--- src/rtl/drygascon_pkg.sv ---
// Shared constants for the DryGASCON output stage: op codes, bdo type codes,
// block geometry and the output-stage FSM state encoding.
// Ports: none (package).
package drygascon_pkg;

    localparam logic [1:0] OP_ENC     = 2'd0;
    localparam logic [1:0] OP_DEC     = 2'd1;
    localparam logic [1:0] OP_TAG_OUT = 2'd2;
    localparam logic [1:0] OP_TAG_CHK = 2'd3;

    localparam logic [3:0] BDO_PT  = 4'b0100;
    localparam logic [3:0] BDO_CT  = 4'b0101;
    localparam logic [3:0] BDO_TAG = 4'b1000;

    localparam int BLK_BYTES = 16;

    typedef enum logic [1:0] {
        S_IDLE = 2'd0,
        S_OUT  = 2'd1,
        S_AUTH = 2'd2
    } state_t;

endpackage

--- src/rtl/drygascon_bytemask.sv ---
// Byte-count to MSB-first byte mask; bit 15 covers byte 0 (block MSBs).
// Ports: nbytes (0..16, larger values saturate to all ones) -> mask.
// Combinational, no state.
module drygascon_bytemask
    import drygascon_pkg::*;
(
    input  logic [4:0]           nbytes,
    output logic [BLK_BYTES-1:0] mask
);

    always_comb begin
        mask = '0;
        for (int i = 0; i < BLK_BYTES; i++) begin
            if (i < int'(nbytes)) begin
                mask[BLK_BYTES-1-i] = 1'b1;
            end
        end
    end

endmodule

--- src/rtl/drygascon_bdo_unit.sv ---
// DryGASCON output stage: rate^data (ENC/DEC), tag output, or tag check,
// serialised onto a CCW-wide bdo bus. First word one cycle after block accept.
// bdo outputs are registered and held while bdo_ready is low; blk_ready only in idle.
// Ports: clk/rst (async active-low); blk_* block input handshake; bdo_* word
// output handshake with type/byte-mask/end_of_block; msg_auth_* tag-check result.
module drygascon_bdo_unit
    import drygascon_pkg::*;
#(
    parameter int CCW     = 32,
    parameter int CCWdiv8 = CCW / 8,
    parameter int BLK     = 128
) (
    input  logic               clk,
    input  logic               rst,
    input  logic [BLK-1:0]     blk_r,
    input  logic [BLK-1:0]     blk_d,
    input  logic [4:0]         blk_nbytes,
    input  logic [1:0]         blk_op,
    input  logic               blk_eot,
    input  logic               blk_valid,
    output logic               blk_ready,
    output logic [CCW-1:0]     bdo,
    output logic               bdo_valid,
    input  logic               bdo_ready,
    output logic [3:0]         bdo_type,
    output logic [CCWdiv8-1:0] bdo_valid_bytes,
    output logic               end_of_block,
    output logic               msg_auth_valid,
    input  logic               msg_auth_ready,
    output logic               msg_auth
);

    localparam int NWORDS = BLK / CCW;
    localparam int CW     = (NWORDS > 1) ? $clog2(NWORDS) : 1;

    function automatic logic [CCW-1:0] word_at(input logic [BLK-1:0] r,
                                               input logic [CW-1:0]  k);
        return r[BLK-1-int'(k)*CCW -: CCW];
    endfunction

    // n+1 leading ones, MSB-first (n = (nbytes-1) % CCWdiv8).
    function automatic logic [CCWdiv8-1:0] lead_ones(input int n);
        logic [CCWdiv8-1:0] m;
        m = '0;
        for (int i = 0; i < CCWdiv8; i++) begin
            if (i <= n) begin
                m[CCWdiv8-1-i] = 1'b1;
            end
        end
        return m;
    endfunction

    state_t             state_q, state_d;
    logic [BLK-1:0]     res_q, res_d;
    logic [CW-1:0]      cnt_q, cnt_d;
    logic [CW-1:0]      last_idx_q, last_idx_d;
    logic [CCWdiv8-1:0] last_vb_q, last_vb_d;
    logic               eob_flag_q, eob_flag_d;
    logic [CCW-1:0]     bdo_q, bdo_d;
    logic               bdo_valid_q, bdo_valid_d;
    logic [3:0]         bdo_type_q, bdo_type_d;
    logic [CCWdiv8-1:0] bdo_vb_q, bdo_vb_d;
    logic               eob_q, eob_d;
    logic               auth_valid_q, auth_valid_d;
    logic               auth_q, auth_d;

    logic [4:0]           nb_eff;
    logic [4:0]           nb_m1;
    logic [BLK_BYTES-1:0] byte_mask;
    logic [BLK-1:0]       data_mask;
    logic [BLK-1:0]       xor_blk;
    logic [CW-1:0]        last_idx_new;
    logic [CCWdiv8-1:0]   last_vb_new;
    logic                 start_out;
    logic [CW-1:0]        cnt_nxt;

    // Tag ops always cover the full block; oversize counts saturate.
    always_comb begin
        if (blk_op == OP_TAG_OUT || blk_op == OP_TAG_CHK) begin
            nb_eff = 5'(BLK_BYTES);
        end else if (blk_nbytes > 5'(BLK_BYTES)) begin
            nb_eff = 5'(BLK_BYTES);
        end else begin
            nb_eff = blk_nbytes;
        end
    end

    drygascon_bytemask u_bytemask (
        .nbytes (nb_eff),
        .mask   (byte_mask)
    );

    always_comb begin
        data_mask = '0;
        for (int i = 0; i < BLK_BYTES; i++) begin
            data_mask[i*8 +: 8] = {8{byte_mask[i]}};
        end
    end

    assign xor_blk      = blk_r ^ blk_d;
    assign nb_m1        = nb_eff - 5'd1;
    assign last_idx_new = CW'(int'(nb_m1) / CCWdiv8);
    assign last_vb_new  = lead_ones(int'(nb_m1) % CCWdiv8);
    assign cnt_nxt      = cnt_q + CW'(1);

    always_comb begin
        state_d      = state_q;
        res_d        = res_q;
        cnt_d        = cnt_q;
        last_idx_d   = last_idx_q;
        last_vb_d    = last_vb_q;
        eob_flag_d   = eob_flag_q;
        bdo_d        = bdo_q;
        bdo_valid_d  = bdo_valid_q;
        bdo_type_d   = bdo_type_q;
        bdo_vb_d     = bdo_vb_q;
        eob_d        = eob_q;
        auth_valid_d = auth_valid_q;
        auth_d       = auth_q;
        start_out    = 1'b0;

        case (state_q)
            S_IDLE: begin
                if (blk_valid) begin
                    case (blk_op)
                        OP_TAG_CHK: begin
                            // Full-width reduction, no early exit on first mismatch.
                            auth_d       = ~|xor_blk;
                            auth_valid_d = 1'b1;
                            state_d      = S_AUTH;
                        end
                        OP_TAG_OUT: begin
                            res_d      = blk_r;
                            bdo_type_d = BDO_TAG;
                            eob_flag_d = 1'b1;
                            start_out  = 1'b1;
                        end
                        default: begin
                            if (nb_eff != 5'd0) begin
                                res_d      = xor_blk & data_mask;
                                bdo_type_d = (blk_op == OP_ENC) ? BDO_CT : BDO_PT;
                                eob_flag_d = blk_eot;
                                start_out  = 1'b1;
                            end
                        end
                    endcase
                end
            end
            S_OUT: begin
                if (bdo_ready) begin
                    if (cnt_q == last_idx_q) begin
                        bdo_valid_d = 1'b0;
                        eob_d       = 1'b0;
                        state_d     = S_IDLE;
                    end else begin
                        cnt_d    = cnt_nxt;
                        bdo_d    = word_at(res_q, cnt_nxt);
                        bdo_vb_d = (cnt_nxt == last_idx_q) ? last_vb_q : '1;
                        eob_d    = (cnt_nxt == last_idx_q) && eob_flag_q;
                    end
                end
            end
            S_AUTH: begin
                if (msg_auth_ready) begin
                    auth_valid_d = 1'b0;
                    auth_d       = 1'b0;
                    state_d      = S_IDLE;
                end
            end
            default: begin
                state_d = S_IDLE;
            end
        endcase

        // Word 0 is loaded at accept so it is on the bus the next cycle.
        if (start_out) begin
            state_d     = S_OUT;
            cnt_d       = '0;
            last_idx_d  = last_idx_new;
            last_vb_d   = last_vb_new;
            bdo_d       = word_at(res_d, '0);
            bdo_valid_d = 1'b1;
            bdo_vb_d    = (last_idx_new == '0) ? last_vb_new : '1;
            eob_d       = (last_idx_new == '0) && eob_flag_d;
        end
    end

    always_ff @(posedge clk or negedge rst) begin
        if (!rst) begin
            state_q      <= S_IDLE;
            res_q        <= '0;
            cnt_q        <= '0;
            last_idx_q   <= '0;
            last_vb_q    <= '0;
            eob_flag_q   <= 1'b0;
            bdo_q        <= '0;
            bdo_valid_q  <= 1'b0;
            bdo_type_q   <= '0;
            bdo_vb_q     <= '0;
            eob_q        <= 1'b0;
            auth_valid_q <= 1'b0;
            auth_q       <= 1'b0;
        end else begin
            state_q      <= state_d;
            res_q        <= res_d;
            cnt_q        <= cnt_d;
            last_idx_q   <= last_idx_d;
            last_vb_q    <= last_vb_d;
            eob_flag_q   <= eob_flag_d;
            bdo_q        <= bdo_d;
            bdo_valid_q  <= bdo_valid_d;
            bdo_type_q   <= bdo_type_d;
            bdo_vb_q     <= bdo_vb_d;
            eob_q        <= eob_d;
            auth_valid_q <= auth_valid_d;
            auth_q       <= auth_d;
        end
    end

    assign blk_ready       = (state_q == S_IDLE);
    assign bdo             = bdo_q;
    assign bdo_valid       = bdo_valid_q;
    assign bdo_type        = bdo_type_q;
    assign bdo_valid_bytes = bdo_vb_q;
    assign end_of_block    = eob_q;
    assign msg_auth_valid  = auth_valid_q;
    assign msg_auth        = auth_q;

endmodule
--- config.mk ---
export PLATFORM = ihp-sg13g2
export DESIGN_NAME = drygascon_bdo_unit
export DESIGN_NICKNAME = d
export VERILOG_FILES = /design/src/rtl/drygascon_pkg.sv /design/src/rtl/drygascon_bytemask.sv /design/src/rtl/drygascon_bdo_unit.sv
export SDC_FILE = /design/constraint.sdc
export NUM_CORES = 1
export LEC_CHECK = 0
export ABC_CLOCK_PERIOD_IN_PS = 1700
export BUFFER_PORTS_ARGS = -buffer_cell sg13g2_buf_2
export CAP_MARGIN = 20
export CORE_ASPECT_RATIO = 0.5
export CORE_MARGIN = 35
export CORE_UTILIZATION = 40
export CTS_BUF_LIST = sg13g2_buf_2 sg13g2_buf_4 sg13g2_buf_8
export DETAILED_ROUTE_END_ITERATION = 8
export GPL_TIMING_DRIVEN = 0
export PLACE_DENSITY_LB_ADDON = 0.08
export SLEW_MARGIN = 20
export SYNTH_ARGS = -nofsm -noshare
export SYNTH_HDL_FRONTEND = slang
export SYNTH_SLANG_ARGS = --single-unit
export TNS_END_PERCENT = 100
--- constraint.sdc ---
create_clock -name clk -period 1.7 [get_ports clk]
set_clock_uncertainty 0.05 [all_clocks]
set_input_delay 0.085 -clock clk [delete_from_list [all_inputs] [get_ports clk]]
set_output_delay 0.085 -clock clk [all_outputs]
set_load 0.005 [all_outputs]
==> summary.md, run 1 <==
| Metric | Value |
|---|---|
| Iteration-0 DRC count of the detailed router | 1052 |
| Hold Startpoint | blk_r[15] |
| Worst-Skew Late Latency | 320 ps |
| Cell Rows | 42 |
| Netlist cell types | 34 |
| Flop pwr share | approximately half |
| Port bufs | 305 |
| CTS root buffer | buf_8 |
| Synthesized instance count | 1285 |
| Hold Path Class | in -> reg |
| Setup CP Type | in -> reg |
| Post-route cell area | 28100 um^2 |
| Pins over their fanout limit | 1 |
| Initial antenna violation count | 0 |
| Pin count of the biggest net entering global routing | 17 |
| R2R depth | 11 |
| Failing checks | max-fanout violations |
| Placed cells | 1690 |
| Core ar. | 51500 um^2 |
| Final hold viol count | 0 |
| GPL Wtd Cong | 0.523 |
| Vias per inst | a little under 7 |
| Psw | 5.12 mW |
| Clock slew at reported path FFs | 30 ps |
| WP data arrival | 1810 ps |
| R2R Path Start | state_q[0] |
| ANT nets after route | 0 |
| HPWL Detailed | 72100 um |
| Switching share of power | 27.3% |
| VDD IR max | 9.41 mV |
| DP Area | 24600 um^2 |
| Crit path max-delay cell type | dlygate4sd3_1 |
| Gr ovfl total | 0 |
| Total GRT Usage | 11.8% |
| Antenna diodes | 0 |
| DIE AREA | 91800 um^2 |
| Nets | 2139 |
| RSZ-0062 raised after global routing | no |
| Depth of the worst hold-timing path | 3 |
| Crit path top cell by count | buf_1 |
| Crit-path cells | buf_8, buf_2, buf_1, nand2b_1, buf_1, buf_1, buf_1, o21ai_1, a22oi_1, dlygate4sd3_1, a21oi_1 |
| Clock buffer depth | 3 |
| Total wire length after detailed routing | between 80000 and 90000 um |
| Part of the power in combinational logic | 32.2% |
| Area Overhead vs Synth | 33.0% |
| Vias in the first global route | 12226 |
| Lkg Pwr | around 1700 nW |
| Slew Viols, Final | 0 |
| Status | complete, but fails checks |
| Die width | 395 um |
| Post-synthesis instance area | 21100 um^2 |
| Crit path time final | around 1700 ps |
| CP required | 1840 ps |
| Io pins | between 300 and 400 |
| Post-synthesis net count | 1554 |
| H-tree levels | 5 |
| Starting Density | 41.0% |
| Pre-Repair DR Iteration Count | 5 |
| First-pass GRT wire length | 115000 um |
| Startpoint Class | input pin |
| Fmax | 0.599 GHz |
| Commonest non-fill, non-tap cell in the layout | buf_2 |
| #FFs+latches synth | 182 |
| Reg2reg setup slack | 60 ps |
| Ratio of cells with drive above 1 in the final layout | about a quarter |
| TritonCTS buffer count | 49 |
| MaxCap Viol Count | 0 |
| Final setup fails | 0 |
| Worst-path fanout max | 8 |
| CP Capture Type | flop |
| Clock sinks | 182 |
| Slew headroom | 68.0% |
| Area contributors post-synth | dfrbpq_1 42%, o21ai_1 9.8%, xor2_1 6.9% |
| N_taps | 0 |
| FILL cells | 2922 |
| Clk network pwr share | 18.5% |
| Seq/Total Area, Yosys | between 40% and 50% |
| Fin cells | 1878 |
| Ys Warns | 1 |
| RR Endpoint | res_q[40] |
| Slew at the pin closest to its max-slew limit | between 800 and 900 ps |
| Die height | approximately 230 um |
| Most frequent cells in the layout | 353 x buf_2, 229 x o21ai_1, 182 x dfrbpq_1 |
| Routed wire per std cell | 46.1 um |
| Top cell type's share of synthesized area | 42.2% |
| Final period util | 98.2% |
| Internal Pwr Total | 13.6 mW |
| Hold Path Sink | res_q[15] |
| Average size of a mapped cell | 16.4 um^2 |
| CTS tree | built |
| Max incr delay on CP | around 400 ps |
| Via Count | 12621 |
| PwrDens | 667 nW/um^2 |
| Yosys top cell by area | dfrbpq_1 |
| DRC Markers | 0 |
==> layer usage <==
| layer | wire length [um] | GRT usage [%] | part of all wire [%] |
|---|---|---|---|
| Metal4 | 4540 | 0.385 | 5.2 |
| Metal3 | 35700 | 18.1 | 41 |
| Metal2 | 46200 | 29.9 | 53 |
| Metal5 | 183 | 0.0333 | 0.21 |
==> cells in the mapped netlist, drive strengths merged <==
| library cell | n |
|---|---|
| dfrbpq | 182 |
| xnor2 | 27 |
| nor3 | 5 |
| mux4 | 32 |
| mux2 | 8 |
| or2 | 7 |
| a21o | 18 |
| a221oi | 13 |
| nor4 | 28 |
| nand2b | 9 |
| nand4 | 16 |
| o21ai | 229 |
| a21oi | 30 |
| nand2 | 113 |
| nor2 | 56 |
| and3 | 2 |
| nand3 | 23 |
| buf | 89 |
| and2 | 5 |
| nor2b | 96 |
| or4 | 5 |
| inv | 61 |
| nand3b | 1 |
| a22oi | 128 |
| xor2 | 101 |
| tielo | 1 |
==> area by class of cell <==
type,count,area (um^2),share of cell area (%)
Sequential cell,182,8920,31.7
Inverter,61,332,1.18
Multi-Input combinational cell,952,10600,37.8
Tie cell,1,7.26,0.0258
Timing Repair Buffer,534,5690,20.3
Clock buffer,49,1160,4.11
Clock inverter,10,54.4,0.194
Buffer,89,1330,4.72
==> power groups by stage <==
stage | clock network [mW] | logic (mW) | registers [mW]
floorplan | 0 | 3.37 | 9.05
global placement | 0 | 5.36 | 9.28
detailed placement | 0 | 5.62 | 9.28
CTS | 3.46 | 5.93 | 9.23
global route | 3.64 | 6.47 | 9.37
finish | 3.47 | 6.03 | 9.24
==> how the worst max path moves through the flow <==
stage,from,endpoint,slack [ps],depth (start not counted)
after floorplan,cnt_q[0],bdo[30],450,5
final,blk_op[1],res_q[40],30,11
after global placement,rst,bdo[15],-1090,1
after CTS,cnt_q[0],bdo[15],3,12
after detailed placement,cnt_q[0],bdo[15],-740,12
after global routing,state_q[0],res_q[12],4,10
==> worst max-delay path: cells and delay by family <==
kind | cells | cell delay [ps]
AOI/OAI and AO/OA | 3 | 240
buffers and inverters | 7 | 1410
and+or+nand+nor | 1 | 80
==> stage by stage <==
step	hold WS [ps]	utilization [%]	setup WS, ps	power, mW	setup TNS (ps)
floorplan	132	-	446	12.4	0
global placement	222	46.4	-1090	14.6	-173480
detailed placement	226	47.8	-738	14.9	-62730
CTS	0.225	54.3	3.18	18.6	0
global route	0.417	54.5	3.53	19.5	0
finish	26.5	54.5	30.2	18.7	0
==> logic make-up after synthesis <==
| family | after synthesis | share of synthesized area [%] |
|---|---|---|
| muxes | 40 | 6.46 |
| AOI/OAI and AO/OA | 418 | 19.7 |
| xor gates and xnor gates | 128 | 8.80 |
| DFF | 182 | 42.2 |
| and+or+nand+nor | 366 | 15.0 |
| buffers and inverters | 150 | 7.74 |
| other | 1 | 0.0344 |
==> sequential cells by signal, summed over array words and instances, names as in the netlist <==
signal           flops
end_of_block         1
cnt_q                2
res_q              128
bdo_type             3
msg_auth_valid       1
eob_flag_q           1
state_q              2
msg_auth             1
bdo                 32
last_vb_q            4
last_idx_q           2
bdo_valid_bytes      4
bdo_valid            1
==> timing repair <==
item                       4_1_cts  5_1_grt
pin swaps                        1        1
setup buffers                    2        0
hold buffers                   126        1
resized for setup               34       21
setup endpoints to repair      150      101
hold endpoints to repair       134        1
Power figures use the tool's default switching activity.
==> inputs of run 2 (changes only) <==
Settings changed: BUFFER_PORTS_ARGS -buffer_cell sg13g2_buf_2 to -buffer_cell sg13g2_buf_4, CTS_CLUSTER_DIAMETER set to 150.
==> summary.md, run 2 (synthesized netlist as in run 1, its figures left out) <==
| Metric | Value |
|---|---|
| Pins over their fanout limit | 1 (unchanged) |
| FILL cells | 2769 (was 2922) |
| Ratio of cells with drive above 1 in the final layout | 25.2% (about the same) |
| RSZ-0062 raised after global routing | no (unchanged) |
| Total wire length after detailed routing | 87500 um (was 86600 um) |
| Antenna diodes | 0 (unchanged) |
| Fmax | 0.602 GHz (was 0.599 GHz) |
| Wire length on Metal2 | 46300 um (was 46200 um) |
| Worst-Skew Late Latency | 320 ps (about the same) |
| Total GRT Usage | 12.1% (was 11.8%) |
| Final period util | 97.7% (was 98.2%) |
| CTS tree | built (unchanged) |
| Reg2reg setup slack | 80 ps (was 60 ps) |
| HPWL Detailed | 73100 um (was 72100 um) |
| Pin count of the biggest net entering global routing | 17 (unchanged) |
| Die height | 232 um (unchanged) |
| Clock buffer depth | 3 (unchanged) |
| Initial antenna violation count | 0 (unchanged) |
| Crit path time final | 1660 ps (was 1670 ps) |
| Slew at the pin closest to its max-slew limit | 843 ps (was 802 ps) |
| Crit-path cells | buf_8, buf_1, nor2b_1, buf_4, buf_2, buf_1, buf_1, a22oi_1, dlygate4sd3_1, o21ai_1 (was buf_8, buf_2, buf_1, nand2b_1, buf_1, buf_1, buf_1, o21ai_1, a22oi_1, dlygate4sd3_1, a21oi_1) |
| Max incr delay on CP | 410 ps (was 390 ps) |
| Routed wire per std cell | 46.1 um (about the same) |
| PwrDens | 637 nW/um^2 (was 667 nW/um^2) |
| Via Count | 12792 (was 12621) |
| Io pins | 314 (unchanged) |
| WP data arrival | 1800 ps (was 1810 ps) |
| Max FFs per register | 128 (unchanged) |
| Fin util | 58.4% (was 54.5%) |
| MaxCap Viol Count | 0 (unchanged) |
| DRC Markers | 0 (unchanged) |
| Status | complete, but fails checks (unchanged) |
| Core ar. | 51500 um^2 (unchanged) |
| Cell Rows | 42 (unchanged) |
| Setup CP Type | in -> reg (unchanged) |
| Hold Path Class | in -> reg (unchanged) |
| CP required | 1840 ps (about the same) |
| ANT nets after route | 0 (unchanged) |
| Commonest non-fill, non-tap cell in the layout | buf_4 (was buf_2) |
| Iteration-0 DRC count of the detailed router | 1009 (was 1052) |
| Final setup fails | 0 (unchanged) |
| Slew headroom | 66.4% (was 68.0%) |
| TritonCTS buffer count | 49 (unchanged) |
| Biggest register | res_q (unchanged) |
| Fin Setup TNS | 0 ps (unchanged) |
| DR WL Metal4 | 4680 um (was 4540 um) |
| Slew Viols, Final | 0 (unchanged) |
| N_taps | 0 (unchanged) |
| GPL Wtd Cong | 0.526 (was 0.523) |
| Worst-path fanout max | 8 (unchanged) |
| Most frequent cells in the layout | 328 x buf_4, 229 x o21ai_1, 182 x dfrbpq_1 (was 353 x buf_2, 229 x o21ai_1, 182 x dfrbpq_1) |
| Vias per inst | 6.74 (was 6.72) |
| Crit path max-delay cell type | dlygate4sd3_1 (unchanged) |
| Clock sinks | 182 (unchanged) |
| VDD IR max | 22.1 mV (was 9.41 mV) |
| Crit path top cell by count | buf_1 (unchanged) |
| Starting Density | 41.0% (unchanged) |
| DIE AREA | 91800 um^2 (unchanged) |
| Failing checks | max-fanout violations (unchanged) |
| CP Capture Type | flop (unchanged) |
| Vias in the first global route | 12643 (was 12226) |
| Startpoint Class | input pin (unchanged) |
| Clock slew at reported path FFs | 30 ps (about the same) |
| Area Overhead vs Synth | 42.4% (was 33.0%) |
| Die width | 395 um (unchanged) |
| Nets | 2158 (was 2139) |
| Lkg Pwr | 1590 nW (was 1660 nW) |
| H-tree levels | 5 (unchanged) |
| Gr ovfl total | 0 (unchanged) |
| CTS root buffer | buf_8 (unchanged) |
| Final hold viol count | 0 (unchanged) |
| Port bufs | 305 (unchanged) |
| First-pass GRT wire length | 118000 um (was 115000 um) |
| Pre-Repair DR Iteration Count | 5 (unchanged) |
| WL Metal3 | 35900 um (was 35700 um) |
## run 2: through the flow
stage	hold slack, ps	setup slack, ps	cell area [um^2]	cells	power, mW
2_1_floorplan	132	446	21100	1285	12.4
3_3_place_gp	221	-34.4	25500	1590	15.0
3_5_place_dp	226	-645	26300	1690	15.3
4_1_cts	0.675	2.87	29900	1893	19.0
5_1_grt	2.21	4.70	30100	1897	19.9
6_report	25.3	38.7	30100	1897	19.2
## run 2: path summary, 6_finish.rpt
check	start	end	cells after the start
setup / recovery	blk_op[1]	res_q[58]	10
hold / removal	blk_d[99]	bdo[3]	4
setup reg to reg	cnt_q[1]	bdo[11]	6
hold reg to reg	res_q[3]	res_q[3]	2
max in group asynchronous	rst	res_q[83]	6
min in group asynchronous	rst	res_q[57]	3
## run 2: worst max-delay path: cells and delay by family
kind	cells	cell delay [ps]
buffers and inverters	7	1350
and+or+nand+nor	1	150
AOI/OAI and AO/OA	2	200
## run 2: where the power goes
part | internal [mW] | switching (mW)
registers | 8.55 | 0.720
clock network | 2.13 | 1.36
logic | 3.29 | 3.11
total | 14.0 | 5.19
## run 2: cell type report
class | count | area, um^2 | share of cell area [%]
buffer | 88 | 1320 | 4.38
clock buffer | 49 | 1160 | 3.84
clock inverter | 10 | 54.4 | 0.181
inverter | 61 | 332 | 1.10
multi-input combinational | 952 | 10600 | 35.3
sequential | 182 | 8920 | 29.6
tie | 1 | 7.26 | 0.0241
timing repair buffer | 554 | 7680 | 25.5
## run 2: per-layer routing
layer,part of all wire [%],vias up,track usage (%)
Metal5,0.77,-,0.267
Metal4,5.4,21,0.603
Metal3,41,592,18.4
Metal2,53,6189,30.3
Metal1,-,5990,-
## run 2: repair_timing
item                                    4_1_cts  5_1_grt
setup buffers                                 0        3
pin swaps                                     0        3
endpoints found under the hold margin       141        2
hold buffers                                144        2
endpoints found under the setup margin      146      109
gates resized for setup                      34       26
